--- config.mk ---
export PLATFORM = asap7
export DESIGN_NAME = imem_loader
export DESIGN_NICKNAME = d
export VERILOG_FILES = /design/src/rtl/imem_loader.sv
export SDC_FILE = /design/constraint.sdc
export NUM_CORES = 1
export LEC_CHECK = 0
export BUFFER_PORTS_ARGS = -buffer_cell BUFx2_ASAP7_75t_R
export CAP_MARGIN = 20
export CELL_PAD_IN_SITES_DETAIL_PLACEMENT = 2
export CELL_PAD_IN_SITES_GLOBAL_PLACEMENT = 2
export CORE_ASPECT_RATIO = 0.8
export CORE_MARGIN = 1
export CORE_UTILIZATION = 36
export CORNER = WC
export CTS_BUF_LIST = BUFx4_ASAP7_75t_R BUFx8_ASAP7_75t_R
export DETAILED_ROUTE_END_ITERATION = 12
export PLACE_DENSITY_LB_ADDON = 0.1
export SETUP_SLACK_MARGIN = 10.0
export SLEW_MARGIN = 25
export SYNTH_ARGS = -nofsm -noshare
export SYNTH_HDL_FRONTEND = slang
export SYNTH_SLANG_ARGS = --single-unit
--- constraint.sdc ---
# times in ps, capacitances in fF
create_clock -name clk -period 400 [get_ports clk]
set_input_delay 40 -clock clk [delete_from_list [all_inputs] [get_ports clk]]
set_output_delay 40 -clock clk [all_outputs]
set_load 5 [all_outputs]
--- src/rtl/imem_loader.sv ---
// imem_loader: boot-time byte-stream loader that fills the mips instruction memory and holds the core in reset.
// Define LOADER_CHECKSUM_EN to require a trailing XOR checksum byte after the last word.
module imem_loader #(
  parameter int ADDR_W    = 5,
  parameter int MEM_WORDS = 32
) (
  input  logic              clk,
  input  logic              rst_n,
  input  logic              start,
  input  logic [ADDR_W:0]   len,
  input  logic              byte_valid,
  input  logic [7:0]        byte_data,
  output logic              byte_ready,
  output logic              imem_we,
  output logic [ADDR_W-1:0] imem_addr,
  output logic [31:0]       imem_wdata,
  output logic              cpu_rst_n,
  output logic              busy,
  output logic              done,
  output logic              err
);

`ifdef LOADER_CHECKSUM_EN
  typedef enum logic [2:0] {
    S_IDLE  = 3'd0,
    S_ARM   = 3'd1,
    S_RECV  = 3'd2,
    S_WRITE = 3'd3,
    S_DONE  = 3'd4,
    S_CHECK = 3'd5,
    S_ERROR = 3'd6
  } state_t;
`else
  typedef enum logic [2:0] {
    S_IDLE  = 3'd0,
    S_ARM   = 3'd1,
    S_RECV  = 3'd2,
    S_WRITE = 3'd3,
    S_DONE  = 3'd4
  } state_t;
`endif

  localparam logic [ADDR_W:0] LP_MAX_LEN = (ADDR_W+1)'(MEM_WORDS);
  localparam logic [ADDR_W:0] LP_ONE     = (ADDR_W+1)'(1);

  state_t            r_state;
  logic [ADDR_W:0]   r_eff_len;
  logic [ADDR_W-1:0] r_word_addr;
  logic [1:0]        r_byte_cnt;
  logic [23:0]       r_shift;
  logic              r_byte_ready;
  logic              r_imem_we;
  logic [ADDR_W-1:0] r_imem_addr;
  logic [31:0]       r_imem_wdata;
  logic              r_cpu_rst_n;
  logic              r_busy;
  logic              r_done;

  logic [ADDR_W:0]   w_clamp_len;
  logic              w_xfer;
  logic              w_last_word;
  logic              w_can_start;

`ifdef LOADER_CHECKSUM_EN
  logic [7:0]        r_csum;
  logic              r_err;

  function automatic logic [7:0] f_xor_word(input logic [31:0] word);
    f_xor_word = word[31:24] ^ word[23:16] ^ word[15:8] ^ word[7:0];
  endfunction

  assign err = r_err;
`else
  assign err = 1'b0;
`endif

  assign w_clamp_len = (len > LP_MAX_LEN) ? LP_MAX_LEN : len;
  assign w_xfer      = byte_valid & r_byte_ready;
  assign w_last_word = ({1'b0, r_word_addr} == (r_eff_len - LP_ONE));

  // A new load may begin only from a resting state.
  always_comb begin
    w_can_start = 1'b0;
    case (r_state)
      S_IDLE, S_DONE: w_can_start = 1'b1;
`ifdef LOADER_CHECKSUM_EN
      S_ERROR:        w_can_start = 1'b1;
`endif
      default:        w_can_start = 1'b0;
    endcase
  end

  // Loader FSM with all outputs registered.
  always_ff @(posedge clk or negedge rst_n) begin
    if (!rst_n) begin
      r_state      <= S_IDLE;
      r_eff_len    <= {(ADDR_W+1){1'b0}};
      r_word_addr  <= {ADDR_W{1'b0}};
      r_byte_cnt   <= 2'd0;
      r_shift      <= 24'd0;
      r_byte_ready <= 1'b0;
      r_imem_we    <= 1'b0;
      r_imem_addr  <= {ADDR_W{1'b0}};
      r_imem_wdata <= 32'd0;
      r_cpu_rst_n  <= 1'b0;
      r_busy       <= 1'b0;
      r_done       <= 1'b0;
`ifdef LOADER_CHECKSUM_EN
      r_csum       <= 8'd0;
      r_err        <= 1'b0;
`endif
    end else begin
      r_imem_we <= 1'b0;
      if (start && w_can_start) begin
        // ARM gives the registered eff_len a cycle before the zero-length decision.
        r_state      <= S_ARM;
        r_eff_len    <= w_clamp_len;
        r_word_addr  <= {ADDR_W{1'b0}};
        r_byte_cnt   <= 2'd0;
        r_shift      <= 24'd0;
        r_byte_ready <= 1'b0;
        r_busy       <= 1'b1;
        r_done       <= 1'b0;
        r_cpu_rst_n  <= 1'b0;
`ifdef LOADER_CHECKSUM_EN
        r_csum       <= 8'd0;
        r_err        <= 1'b0;
`endif
      end else begin
        case (r_state)
          S_ARM: begin
            if (r_eff_len == {(ADDR_W+1){1'b0}}) begin
              r_state     <= S_DONE;
              r_busy      <= 1'b0;
              r_done      <= 1'b1;
              r_cpu_rst_n <= 1'b1;
            end else begin
              r_state      <= S_RECV;
              r_byte_ready <= 1'b1;
            end
          end
          S_RECV: begin
            if (w_xfer) begin
              r_shift    <= {r_shift[15:0], byte_data};
              r_byte_cnt <= r_byte_cnt + 2'd1;
              if (r_byte_cnt == 2'd3) begin
                r_state      <= S_WRITE;
                r_byte_ready <= 1'b0;
                r_imem_we    <= 1'b1;
                r_imem_addr  <= r_word_addr;
                r_imem_wdata <= {r_shift, byte_data};
              end
            end
          end
          S_WRITE: begin
            r_word_addr <= r_word_addr + {{(ADDR_W-1){1'b0}}, 1'b1};
            r_byte_cnt  <= 2'd0;
`ifdef LOADER_CHECKSUM_EN
            r_csum      <= r_csum ^ f_xor_word(r_imem_wdata);
            if (w_last_word) begin
              r_state      <= S_CHECK;
              r_byte_ready <= 1'b1;
            end else begin
              r_state      <= S_RECV;
              r_byte_ready <= 1'b1;
            end
`else
            if (w_last_word) begin
              r_state     <= S_DONE;
              r_busy      <= 1'b0;
              r_done      <= 1'b1;
              r_cpu_rst_n <= 1'b1;
            end else begin
              r_state      <= S_RECV;
              r_byte_ready <= 1'b1;
            end
`endif
          end
`ifdef LOADER_CHECKSUM_EN
          S_CHECK: begin
            if (w_xfer) begin
              r_byte_ready <= 1'b0;
              r_busy       <= 1'b0;
              if (byte_data == r_csum) begin
                r_state     <= S_DONE;
                r_done      <= 1'b1;
                r_cpu_rst_n <= 1'b1;
              end else begin
                r_state <= S_ERROR;
                r_err   <= 1'b1;
              end
            end
          end
`endif
          default: r_state <= r_state;
        endcase
      end
    end
  end

  assign byte_ready = r_byte_ready;
  assign imem_we    = r_imem_we;
  assign imem_addr  = r_imem_addr;
  assign imem_wdata = r_imem_wdata;
  assign cpu_rst_n  = r_cpu_rst_n;
  assign busy       = r_busy;
  assign done       = r_done;

endmodule
==> reports/metrics.yaml, run 1 <==
finish:
  fin_nets: 566
  fillers: 991
  multiInputGateArea_um2: 20.6
  fin_area_um2: 71.6
  syn2layout_area_growth_pct: 30.8
  ff_latch_area_um2: 30.7
  drive_above_1_share_pct: 40.5
  num_antenna_cells: 0
worst_hold_path:
  hold_class: "in2reg"
timing:
  relSlewSlack_pct: 49.5
  skew_ps: 5.67
  fmax_ghz: 2.40
  hold_viol: 0
  setup_violations: 4
  slew_viol_final: 0
  rsz0062_at_grt: "yes"
  finalWorstSetupSlack_ps: -16.9
  tightest_slew_ps: 161
  period_minus_slack_ps: 417
  fin_crit_sh_pct: 104
power_and_ir_drop:
  ir_worst_vdd_mv: 4.10
  power_uw: 989
  p_leak_nw: 703
  power.density_nw_per_um2: 13800
detailed_routing:
  drc: 0
  avgRoutedWirePerCell_um: 2.10
  vias: 3964
  postRouteAntennaNets: 0
  vias_per_cell: 6.28
  m4_length_um: 94
  first_pass_iters: 4
  wl_m3_um: 609
  wl_m2_um: 588
  routed_wl_mm: 1.33
  initialDrtViolationCount: 67
worst_setup_path:
  critical_path_class: "reg2reg"
  startpoint_type: "flip-flop"
  slowest_delay_ps: 108
  critPathMaxFanout: 3
  crit_path_cell_trace: "AND4x2 -> XNOR2x2 -> AO221x1 -> OR3x1 -> AO33x2"
  critPathTopFamily: "simple AND/OR/NAND/NOR gates"
  crit_slowest_cell: "DFFASRHQNx1"
  crit_buf_inv: 0
  endpoint_kind: "flip-flop"
  worstPathRequired_ps: 486
  critical_path_arrival_ps: 503
outcome:
  status: "complete, but fails checks"
  violations: "setup timing"
die:
  core_um2: 148
  initial_utilization_pct: 37.0
  pin_count: 61
  die_h_um: 13.0
  die_area_um2: 206
  fp.dieW_um: 15.8
  row_count: 40
synthesis:
  yosysTopAreaCell: "DFFASRHQNx1"
  synth.top_cell.area_share_pct: 56.1
  synth_seq_cells: 81
  netlist_area_um2: 54.8
  syn_avg_cell_area_um2: 0.153
  synthTopCellsByArea: "DFFASRHQNx1 (56%), OA21x2 (6.9%), NAND2x1 (5.6%)"
  synth_cell_types: 35
  ys_seq_area_share_pct: 56.1
  synthArstFlopShare_pct: 100
  yosys_warnings: 1
  syn_inst: 358
  synth_flop_cell: "DFFASRHQNx1"
cts:
  cts_tree: "built"
  clock-sinks: 81
  cts_max_level: 3
  cts_buffer_depth: 2
  cts_buffers: 9
  clk_pin_slew_ps: 34
  clk_latency_ps: 93
  ctsRootBufferMaster: "BUFx4"
global_routing:
  grt_pass1_wl_mm: 2.02
  grt_pass1_vias: 3857
  grt_max_degree: 34
  grtUsageTotal_pct: 7.96
  grt_overflow_total: 0
placement:
  numPortBuffers: 59
  dp_hpwl_um: 828
  post_dp_cell_area_um2: 65.2
  gp_congestion: 0.527
run:
  maxCapViolCount: 0
[path summary, 6_finish.rpt]
check	from	to	slack (ps)	depth (start not counted)
setup / recovery	r_eff_len[3]	byte_ready	-17	5
hold / removal	byte_data[7]	r_shift[7]	7	3
setup reg to reg	r_eff_len[3]	byte_ready	-17	5
hold reg to reg	r_shift[14]	r_shift[22]	90	1
max in group asynchronous	rst_n	r_shift[18]	325	3
min in group asynchronous	rst_n	r_shift[20]	12	3
[what timing repair did]
action / 4_1_cts / 5_1_grt
pin swaps: 5 / 16
setup endpoints to repair: 40 / 41
cloned: 2 / 6
hold endpoints to repair: 55 / 6
resized for setup: 10 / 55
hold buffers: 22 / 6
setup buffers: 2 / 1
[area by class of cell]
| cell class | instances | area share (%) |
|---|---|---|
| sequential | 81 | 42.9 |
| timing repair inverter | 7 | 1.67 |
| tap | 80 | 3.26 |
| multi-input combinational | 192 | 28.7 |
| clock buffer | 13 | 1.85 |
| inverter | 61 | 3.95 |
| clock inverter | 1 | 0.0814 |
| timing repair buffer | 114 | 12.6 |
| tie | 82 | 5.01 |
[cells by family after synthesis]
group           synth area share (%)
compound gates                  17.5
xor+xnor                        1.78
buf+inv                         8.36
flops                           56.1
other cells                    0.160
simple gates                    16.1
[state kept, by name, summed over array words and instances, names as in the netlist]
register     flops
busy             1
byte_ready       1
done             1
imem_addr        5
imem_wdata      32
imem_we          1
r_byte_cnt       2
r_eff_len        6
r_shift         24
r_state          3
r_word_addr      5
[per-layer routing]
metal	vias to the layer above	GRT usage, %	part of all wire, %
M7	-	0	0
M2	2310	19.3	44
M4	38	2.98	7.1
M1	1451	-	-
M6	0	0	0
M3	165	14.6	46
M5	0	2.41	2.6
[synth_stat cells, types with 3 or more instances]
master / number
AND4x1: 4
XNOR2x2: 4
INVx1: 60
BUFx2: 14
NAND2x1: 35
OA21x2: 37
OR5x1: 3
DFFASRHQNx1: 81
OAI21x1: 25
BUFx3: 5
AO21x1: 17
AND2x2: 14
AND3x1: 11
OR3x1: 23
[stage by stage]
step / util (%) / TNS, ps / worst slack, ps / cells / hold WS, ps
floorplan: - / -45.1 / -22.6 / 438 / 11.8
global placement: 44.0 / -16.9 / -8.52 / 578 / 76.3
detailed placement: 44.0 / -70.3 / -11.8 / 578 / 76.7
CTS: 46.4 / -40.0 / -16.6 / 618 / 0.0370
global route: 48.4 / -211 / -22.5 / 631 / 0.0600
finish: 48.4 / -47.5 / -16.9 / 631 / 6.86
[where the power goes]
group | internal (mW) | switching [mW] | total (mW)
Sequential | 0.319 | 0.0667 | 0.386
Clock | 0.0460 | 0.0584 | 0.104
Combinational | 0.226 | 0.272 | 0.498
[worst register-to-register path: stages, from the launching register on]
cell         delay [ps]
DFFASRHQNx1         108
AND4x2               71
XNOR2x2              58
AO221x1              55
OR3x1                56
AO33x2               63
[cell usage in the layout, fill, tap and decap left out, types with 5 or more instances in the layout]
master       count
BUFx2           97
DFFASRHQNx1     81
TIEHIx1         81
INVx1           59
OA21x2          37
OAI21x1         25
OR3x1           22
NAND2x2         20
AO21x1          17
NAND2x1         15
AND2x2          14
BUFx4           14
AND3x1          11
BUFx3            9
BUFx6f           5
(Power assumes the default switching activity.)
==> run 2, diff against run 1 <==
TNS_END_PERCENT = 20   (was default)
==> reports/metrics.yaml, run 2 (synthesis results as in run 1) <==
timing:
  hold_viol: 0  # unchanged
  tightest_slew_ps: 122  # -39.1 ps
  fin_crit_sh_pct: 105  # +0.88 points
  setup_violations: 4  # unchanged
  finalWorstSetupSlack_ps: -20.4  # -3.51 ps
  skew_ps: 5.99  # +0.318 ps
  period_minus_slack_ps: 420  # +3.51 ps
  rsz0062_at_grt: "yes"
  fmax_ghz: 2.38  # -0.84%
  relSlewSlack_pct: 61.8  # +12 points
  whs_ps: 5.64  # -1.23 ps
  slew_viol_final: 0  # unchanged
power_and_ir_drop:
  power.switching_uw: 388  # -2.3%
  p_clk_share_pct: 11.7  # +1.1 points
  ir_worst_vdd_mv: 3.94  # -3.9%
  p_leak_nw: 679  # -3.4%
  sequentialPowerShare_pct: 38.2  # -0.8 points
  power.density_nw_per_um2: 13900  # +0.76%
  p_int_uw: 600  # +1.5%
  p_sw_share_pct: 39.2  # -0.92 points
  power_uw: 988  # about the same
  power_frac_comb_pct: 50.1  # -0.3 points
detailed_routing:
  m4_length_um: 93  # -1.1%
  initialDrtViolationCount: 105  # +57%
  avgRoutedWirePerCell_um: 1.95  # -7.1%
  vias: 3887  # -1.9%
  drc: 0  # unchanged
  routed_wl_mm: 1.25  # -5.5%
  first_pass_iters: 4  # unchanged
  postRouteAntennaNets: 0  # unchanged
  wl_m2_um: 548  # -6.8%
  wl_m3_um: 577  # -5.3%
  vias_per_cell: 6.05  # -3.6%
run:
  maxCapViolCount: 0  # unchanged
global_routing:
  grt_max_degree: 34  # unchanged
  use_m4_pct: 2.98  # unchanged
  grt_pass1_wl_mm: 1.97  # -2.7%
  m2_usage_pct: 18.6  # -0.67 points
  grt_util_m3_pct: 14.4  # -0.24 points
  gr-max-usage-layer: "M2"
  grt_overflow_total: 0  # unchanged
  grtUsageTotal_pct: 7.77  # -0.19 points
  grt_pass1_vias: 3831  # -0.67%
placement:
  dp_cells: 587  # +1.6%
  post_dp_cell_area_um2: 66.0  # +1.3%
  numPortBuffers: 59  # unchanged
  gp_congestion: 0.521  # -1.1%
  dp_hpwl_um: 866  # +4.6%
cts:
  cts_buffers: 9  # unchanged
  ctsRootBufferMaster: "BUFx4"
  cts_max_level: 3  # unchanged
  cts_tree: "built"
  clk_latency_ps: 94  # about the same
  clk_pin_slew_ps: 36  # +2 ps
  clock-sinks: 81  # unchanged
  cts_buffer_depth: 2  # unchanged
worst_setup_path:
  r2r_start: "r_eff_len[3]"
  worstPathRequired_ps: 488  # about the same
  ff2ff_path_depth: 5  # unchanged
  crit_end: "byte_ready"
  slowest_delay_ps: 109  # about the same
  critPathMaxFanout: 3  # unchanged
  reg2reg_to: "byte_ready"
  critical_path_class: "reg2reg"
  timing.critical_path.from: "r_eff_len[3]"
  crit_path_cell_trace: "AND4x2 -> XNOR2x2 -> AO221x1 -> OR3x1 -> AO33x2"
  startpoint_type: "flip-flop"
  rrSetupSlack_ps: -20  # -4 ps
  crit_slowest_cell: "DFFASRHQNx1"
  endpoint_kind: "flip-flop"
  critical_path_arrival_ps: 508  # +5 ps
die:
  initial_utilization_pct: 37.0  # unchanged
  row_count: 40  # unchanged
  pin_count: 61  # unchanged
  fp.dieW_um: 15.8  # unchanged
  core_um2: 148  # unchanged
  die_h_um: 13.0  # unchanged
  die_area_um2: 206  # unchanged
finish:
  final_common_cell: "BUFx2"
  syn2layout_area_growth_pct: 29.8
  num_antenna_cells: 0  # unchanged
  fin_area_um2: 71.1  # -0.77%
  final_cell_mix: "BUFx2 (109), DFFASRHQNx1 (81), TIEHIx1 (81), INVx1 (59), OA21x2 (37)"
  fillers: 982  # -0.91%
  fin_nets: 575  # +1.6%
  drive_above_1_share_pct: 37.9  # -2.6 points
  layout.cells.non_filler: 642  # +1.7%
  largest_register_ff_count: 32  # unchanged
  fin_util_pct: 48.0  # -0.37 points
worst_hold_path:
  hold_class: "in2async"
outcome:
  status: "complete, but fails checks"
  violations: "setup timing"
-- run 2: stage by stage --
stage	worst slack (ps)	TNS (ps)
finish	-20.4	-51.5
floorplan	-23.3	-248
global route	-27.1	-90.0
global placement	-6.72	-12.7
CTS	-16.8	-37.5
detailed placement	-12.2	-28.3
-- run 2: layout make-up --
type / instances / area, µm² / share of cell area (%)
tie: 82 / 3.59 / 5.05
tap: 80 / 2.33 / 3.28
timing repair buffer: 130 / 10.6 / 15.0
clock buffer: 13 / 1.47 / 2.07
sequential: 81 / 30.7 / 43.2
multi-input combinational: 192 / 19.4 / 27.3
clock inverter: 3 / 0.175 / 0.246
inverter: 61 / 2.76 / 3.88
-- run 2: repair_timing --
action                                  in CTS  in global routing
endpoints found under the setup margin      33                 33
hold buffers                                24                  6
endpoints found under the hold margin       56                  7
resized for setup                            1                  7
pin swaps                                    5                  9
setup buffers                                2                  5
-- run 2: worst min-delay path by stage --
stage | start | end
5_1_grt | rst_n | r_state[1]
6_report | rst_n | r_state[2]
3_5_place_dp | rst_n | r_state[2]
4_1_cts | byte_data[6] | r_shift[6]
3_3_place_gp | rst_n | r_state[2]
2_1_floorplan | rst_n | busy
-- run 2: power groups by stage --
stage	registers (mW)	logic, mW	clock network (mW)
finish	0.378	0.495	0.115
floorplan	0.377	0.373	0
global route	0.385	0.523	0.123
CTS	0.379	0.491	0.118
detailed placement	0.384	0.485	0
global placement	0.383	0.479	0
-- run 2: critical path, delay by kind of cell (launching register included) --
family / cells / cell delay, ps
XOR/XNOR: 1 / 57
AO/OA/AOI/OAI: 2 / 119
AND/OR/NAND/NOR: 2 / 129
flip-flops: 1 / 109
-- run 2: layer usage --
metal,share of wire [%],vias to the layer above
M7,0,-
M6,0,0
M5,2.6,0
M4,7.4,34
M3,46,160
M2,44,2223
M1,-,1470
==> run 3, diff against run 2 <==
CORE_UTILIZATION = 40   (was 36)
clock period = 530 ps   (was 400 ps; I/O delays follow)
==> reports/metrics.yaml, run 3 (synthesis results as in run 1) <==
timing:
  skew_ps: 6.92  # +0.924 ps
  finalWorstSetupSlack_ps: 76.7  # +97.1 ps
  tns_ps: 0  # +51.5 ps
  period_minus_slack_ps: 453  # +32.9 ps
  whs_ps: 4.96  # -0.674 ps
  tightest_slew_ps: 183  # +60.5 ps
  rsz0062_at_grt: "no"
  setup_violations: 0  # -4
  fmax_ghz: 2.21  # -7.3%
  relSlewSlack_pct: 42.9  # -19 points
  hold_viol: 0  # unchanged
  fin_crit_sh_pct: 85.5  # -20 points
  slew_viol_final: 0  # unchanged
placement:
  numPortBuffers: 59  # unchanged
  post_dp_cell_area_um2: 63.9  # -3.3%
  pre_cts_slack_ps: 85.9  # +98.0 ps
  gp_congestion: 0.528  # +1.4%
  dp_hpwl_um: 809  # -6.5%
  dp_cells: 561  # -4.4%
finish:
  syn2layout_area_growth_pct: 23.2
  fin_area_um2: 67.4  # -5.1%
  layout.cells.non_filler: 594  # -7.5%
  num_antenna_cells: 0  # unchanged
  fin_util_pct: 50.5  # +2.5 points
  drive_above_1_share_pct: 32.2  # -5.7 points
  fin_nets: 531  # -7.7%
  final_cell_mix: "DFFASRHQNx1 (81), TIEHIx1 (81), BUFx2 (77), INVx1 (60), OA21x2 (37)"
  largest_register_ff_count: 32  # unchanged
cts:
  cts_buffers: 9  # unchanged
  cts_resized: 0  # -1
  clk_latency_ps: 93  # about the same
  holdBufCountCts: 10  # -58%
  cts_tree: "built"
  ctsRootBufferMaster: "BUFx4"
  clk_pin_slew_ps: 37  # about the same
  clock-sinks: 81  # unchanged
  cts_max_level: 3  # unchanged
  cts_setup_buffers: 0  # -2
  cts_buffer_depth: 2  # unchanged
worst_setup_path:
  slowest_delay_ps: 122  # +13 ps
  ff2ff_path_depth: 5  # unchanged
  worstPathRequired_ps: 616  # +129 ps
  crit_path_cell_trace: "AND4x1 -> XNOR2x2 -> AO221x1 -> OR3x1 -> AO33x2"
  critical_path_class: "reg2reg"
  critPathMaxFanout: 6  # +3
  endpoint_kind: "flip-flop"
  reg2reg_to: "byte_ready"
  critical_path_arrival_ps: 539  # +31 ps
  crit_slowest_cell: "DFFASRHQNx1"
  crit_buf_inv: 0  # unchanged
  r2r_start: "r_eff_len[0]"
  critPathTopFamily: "simple AND/OR/NAND/NOR gates"
  rrSetupSlack_ps: 77  # +97 ps
  startpoint_type: "flip-flop"
global_routing:
  grt_pass1_wl_mm: 1.85  # -5.8%
  grt_overflow_total: 0  # unchanged
  grtUsageTotal_pct: 7.80  # +0.035 points
  grt_pass1_vias: 3602  # -6.0%
  grt_max_degree: 64  # +88%
power_and_ir_drop:
  power.switching_uw: 285  # -26%
  power_uw: 731  # -26%
  ir_worst_vdd_mv: 2.50  # -36%
  p_leak_nw: 597  # -12%
  p_int_uw: 445  # -26%
  power.density_nw_per_um2: 10800  # -22%
  p_sw_share_pct: 39.0  # -0.20 points
  p_clk_share_pct: 13.4  # +1.7 points
  power_frac_comb_pct: 46.7  # -3.4 points
  sequentialPowerShare_pct: 39.9  # +1.7 points
worst_hold_path:
  hold_class: "in2reg"
  hp-start: "len[4]"
  holdPathStages: 3
  min_to: "r_eff_len[4]"
detailed_routing:
  m4_length_um: 83  # -11%
  vias: 3730  # -4.0%
  initialDrtViolationCount: 88  # -16%
  routed_wl_mm: 1.17  # -6.6%
  first_pass_iters: 3  # -1
  wl_m3_um: 549  # -4.9%
  drc: 0  # unchanged
  avgRoutedWirePerCell_um: 1.97  # +0.92%
  postRouteAntennaNets: 0  # unchanged
  wl_m2_um: 501  # -8.6%
  vias_per_cell: 6.28  # +3.7%
die:
  core_um2: 134  # -9.9%
  initial_utilization_pct: 41.0  # +4.0 points
  die_h_um: 12.5  # -4.3%
  row_count: 38  # -5.0%
  pin_count: 61  # unchanged
  die_area_um2: 188  # -8.6%
  fp.dieW_um: 15.1  # -4.5%
outcome:
  status: "finished, final reports clean"
run:
  maxCapViolCount: 0  # unchanged
==> run 3: cell count changes in the layout (fill, tap and decap cells not counted) <==
cell,previous run,this run
AND4x1,3,4
AND4x2,2,1
BUFx10,1,0
BUFx12f,1,2
BUFx2,109,77
BUFx3,8,4
BUFx4,12,11
BUFx5,1,0
BUFx6f,9,2
BUFx8,2,5
INVx1,59,60
INVx2,4,0
INVx3,0,2
INVx6,1,0
==> run 3: routing by layer <==
| metal | global-route usage, % | part of all wire (%) |
|---|---|---|
| M2 | 17.8 | 43 |
| M3 | 15.2 | 47 |
| M4 | 3.27 | 7.1 |
| M5 | 2.13 | 3.0 |
| M6 | 0 | 0 |
| M7 | 0 | 0 |
==> run 3: worst register-to-register path, stage by stage (launching register included) <==
cell and delay (ps):
DFFASRHQNx1 122, AND4x1 82, XNOR2x2 63, AO221x1 56
OR3x1 59, AO33x2 64
==> run 3: power by group through the flow <==
| stage | clock, mW | sequential (mW) | combinational [mW] |
|---|---|---|---|
| after floorplan | 0 | 0.285 | 0.280 |
| after global placement | 0 | 0.295 | 0.336 |
| after detailed placement | 0 | 0.297 | 0.340 |
| after CTS | 0.0996 | 0.293 | 0.343 |
| after global routing | 0.104 | 0.297 | 0.358 |
| final | 0.0983 | 0.292 | 0.341 |
==> run 3: worst max path at each step <==
| stage | cells past startpoint | to | start |
|---|---|---|---|
| after floorplan | 6 | r_state[1] | r_eff_len[0] |
| after global placement | 5 | byte_ready | r_eff_len[0] |
| after detailed placement | 5 | byte_ready | r_eff_len[0] |
| after CTS | 5 | byte_ready | r_eff_len[0] |
| after global routing | 5 | byte_ready | r_eff_len[0] |
| final | 5 | byte_ready | r_eff_len[0] |
==> run 3: area by class of cell <==
type	instances	area, µm²
clock buffers	15	1.90
clock inverters	1	0.0729
fillers	918	66.1
inverters	61	2.70
multi-input cells	192	19.4
flip-flops and latches	81	30.7
well taps	76	2.22
tie cells	82	3.59
repair buffers	86	6.88
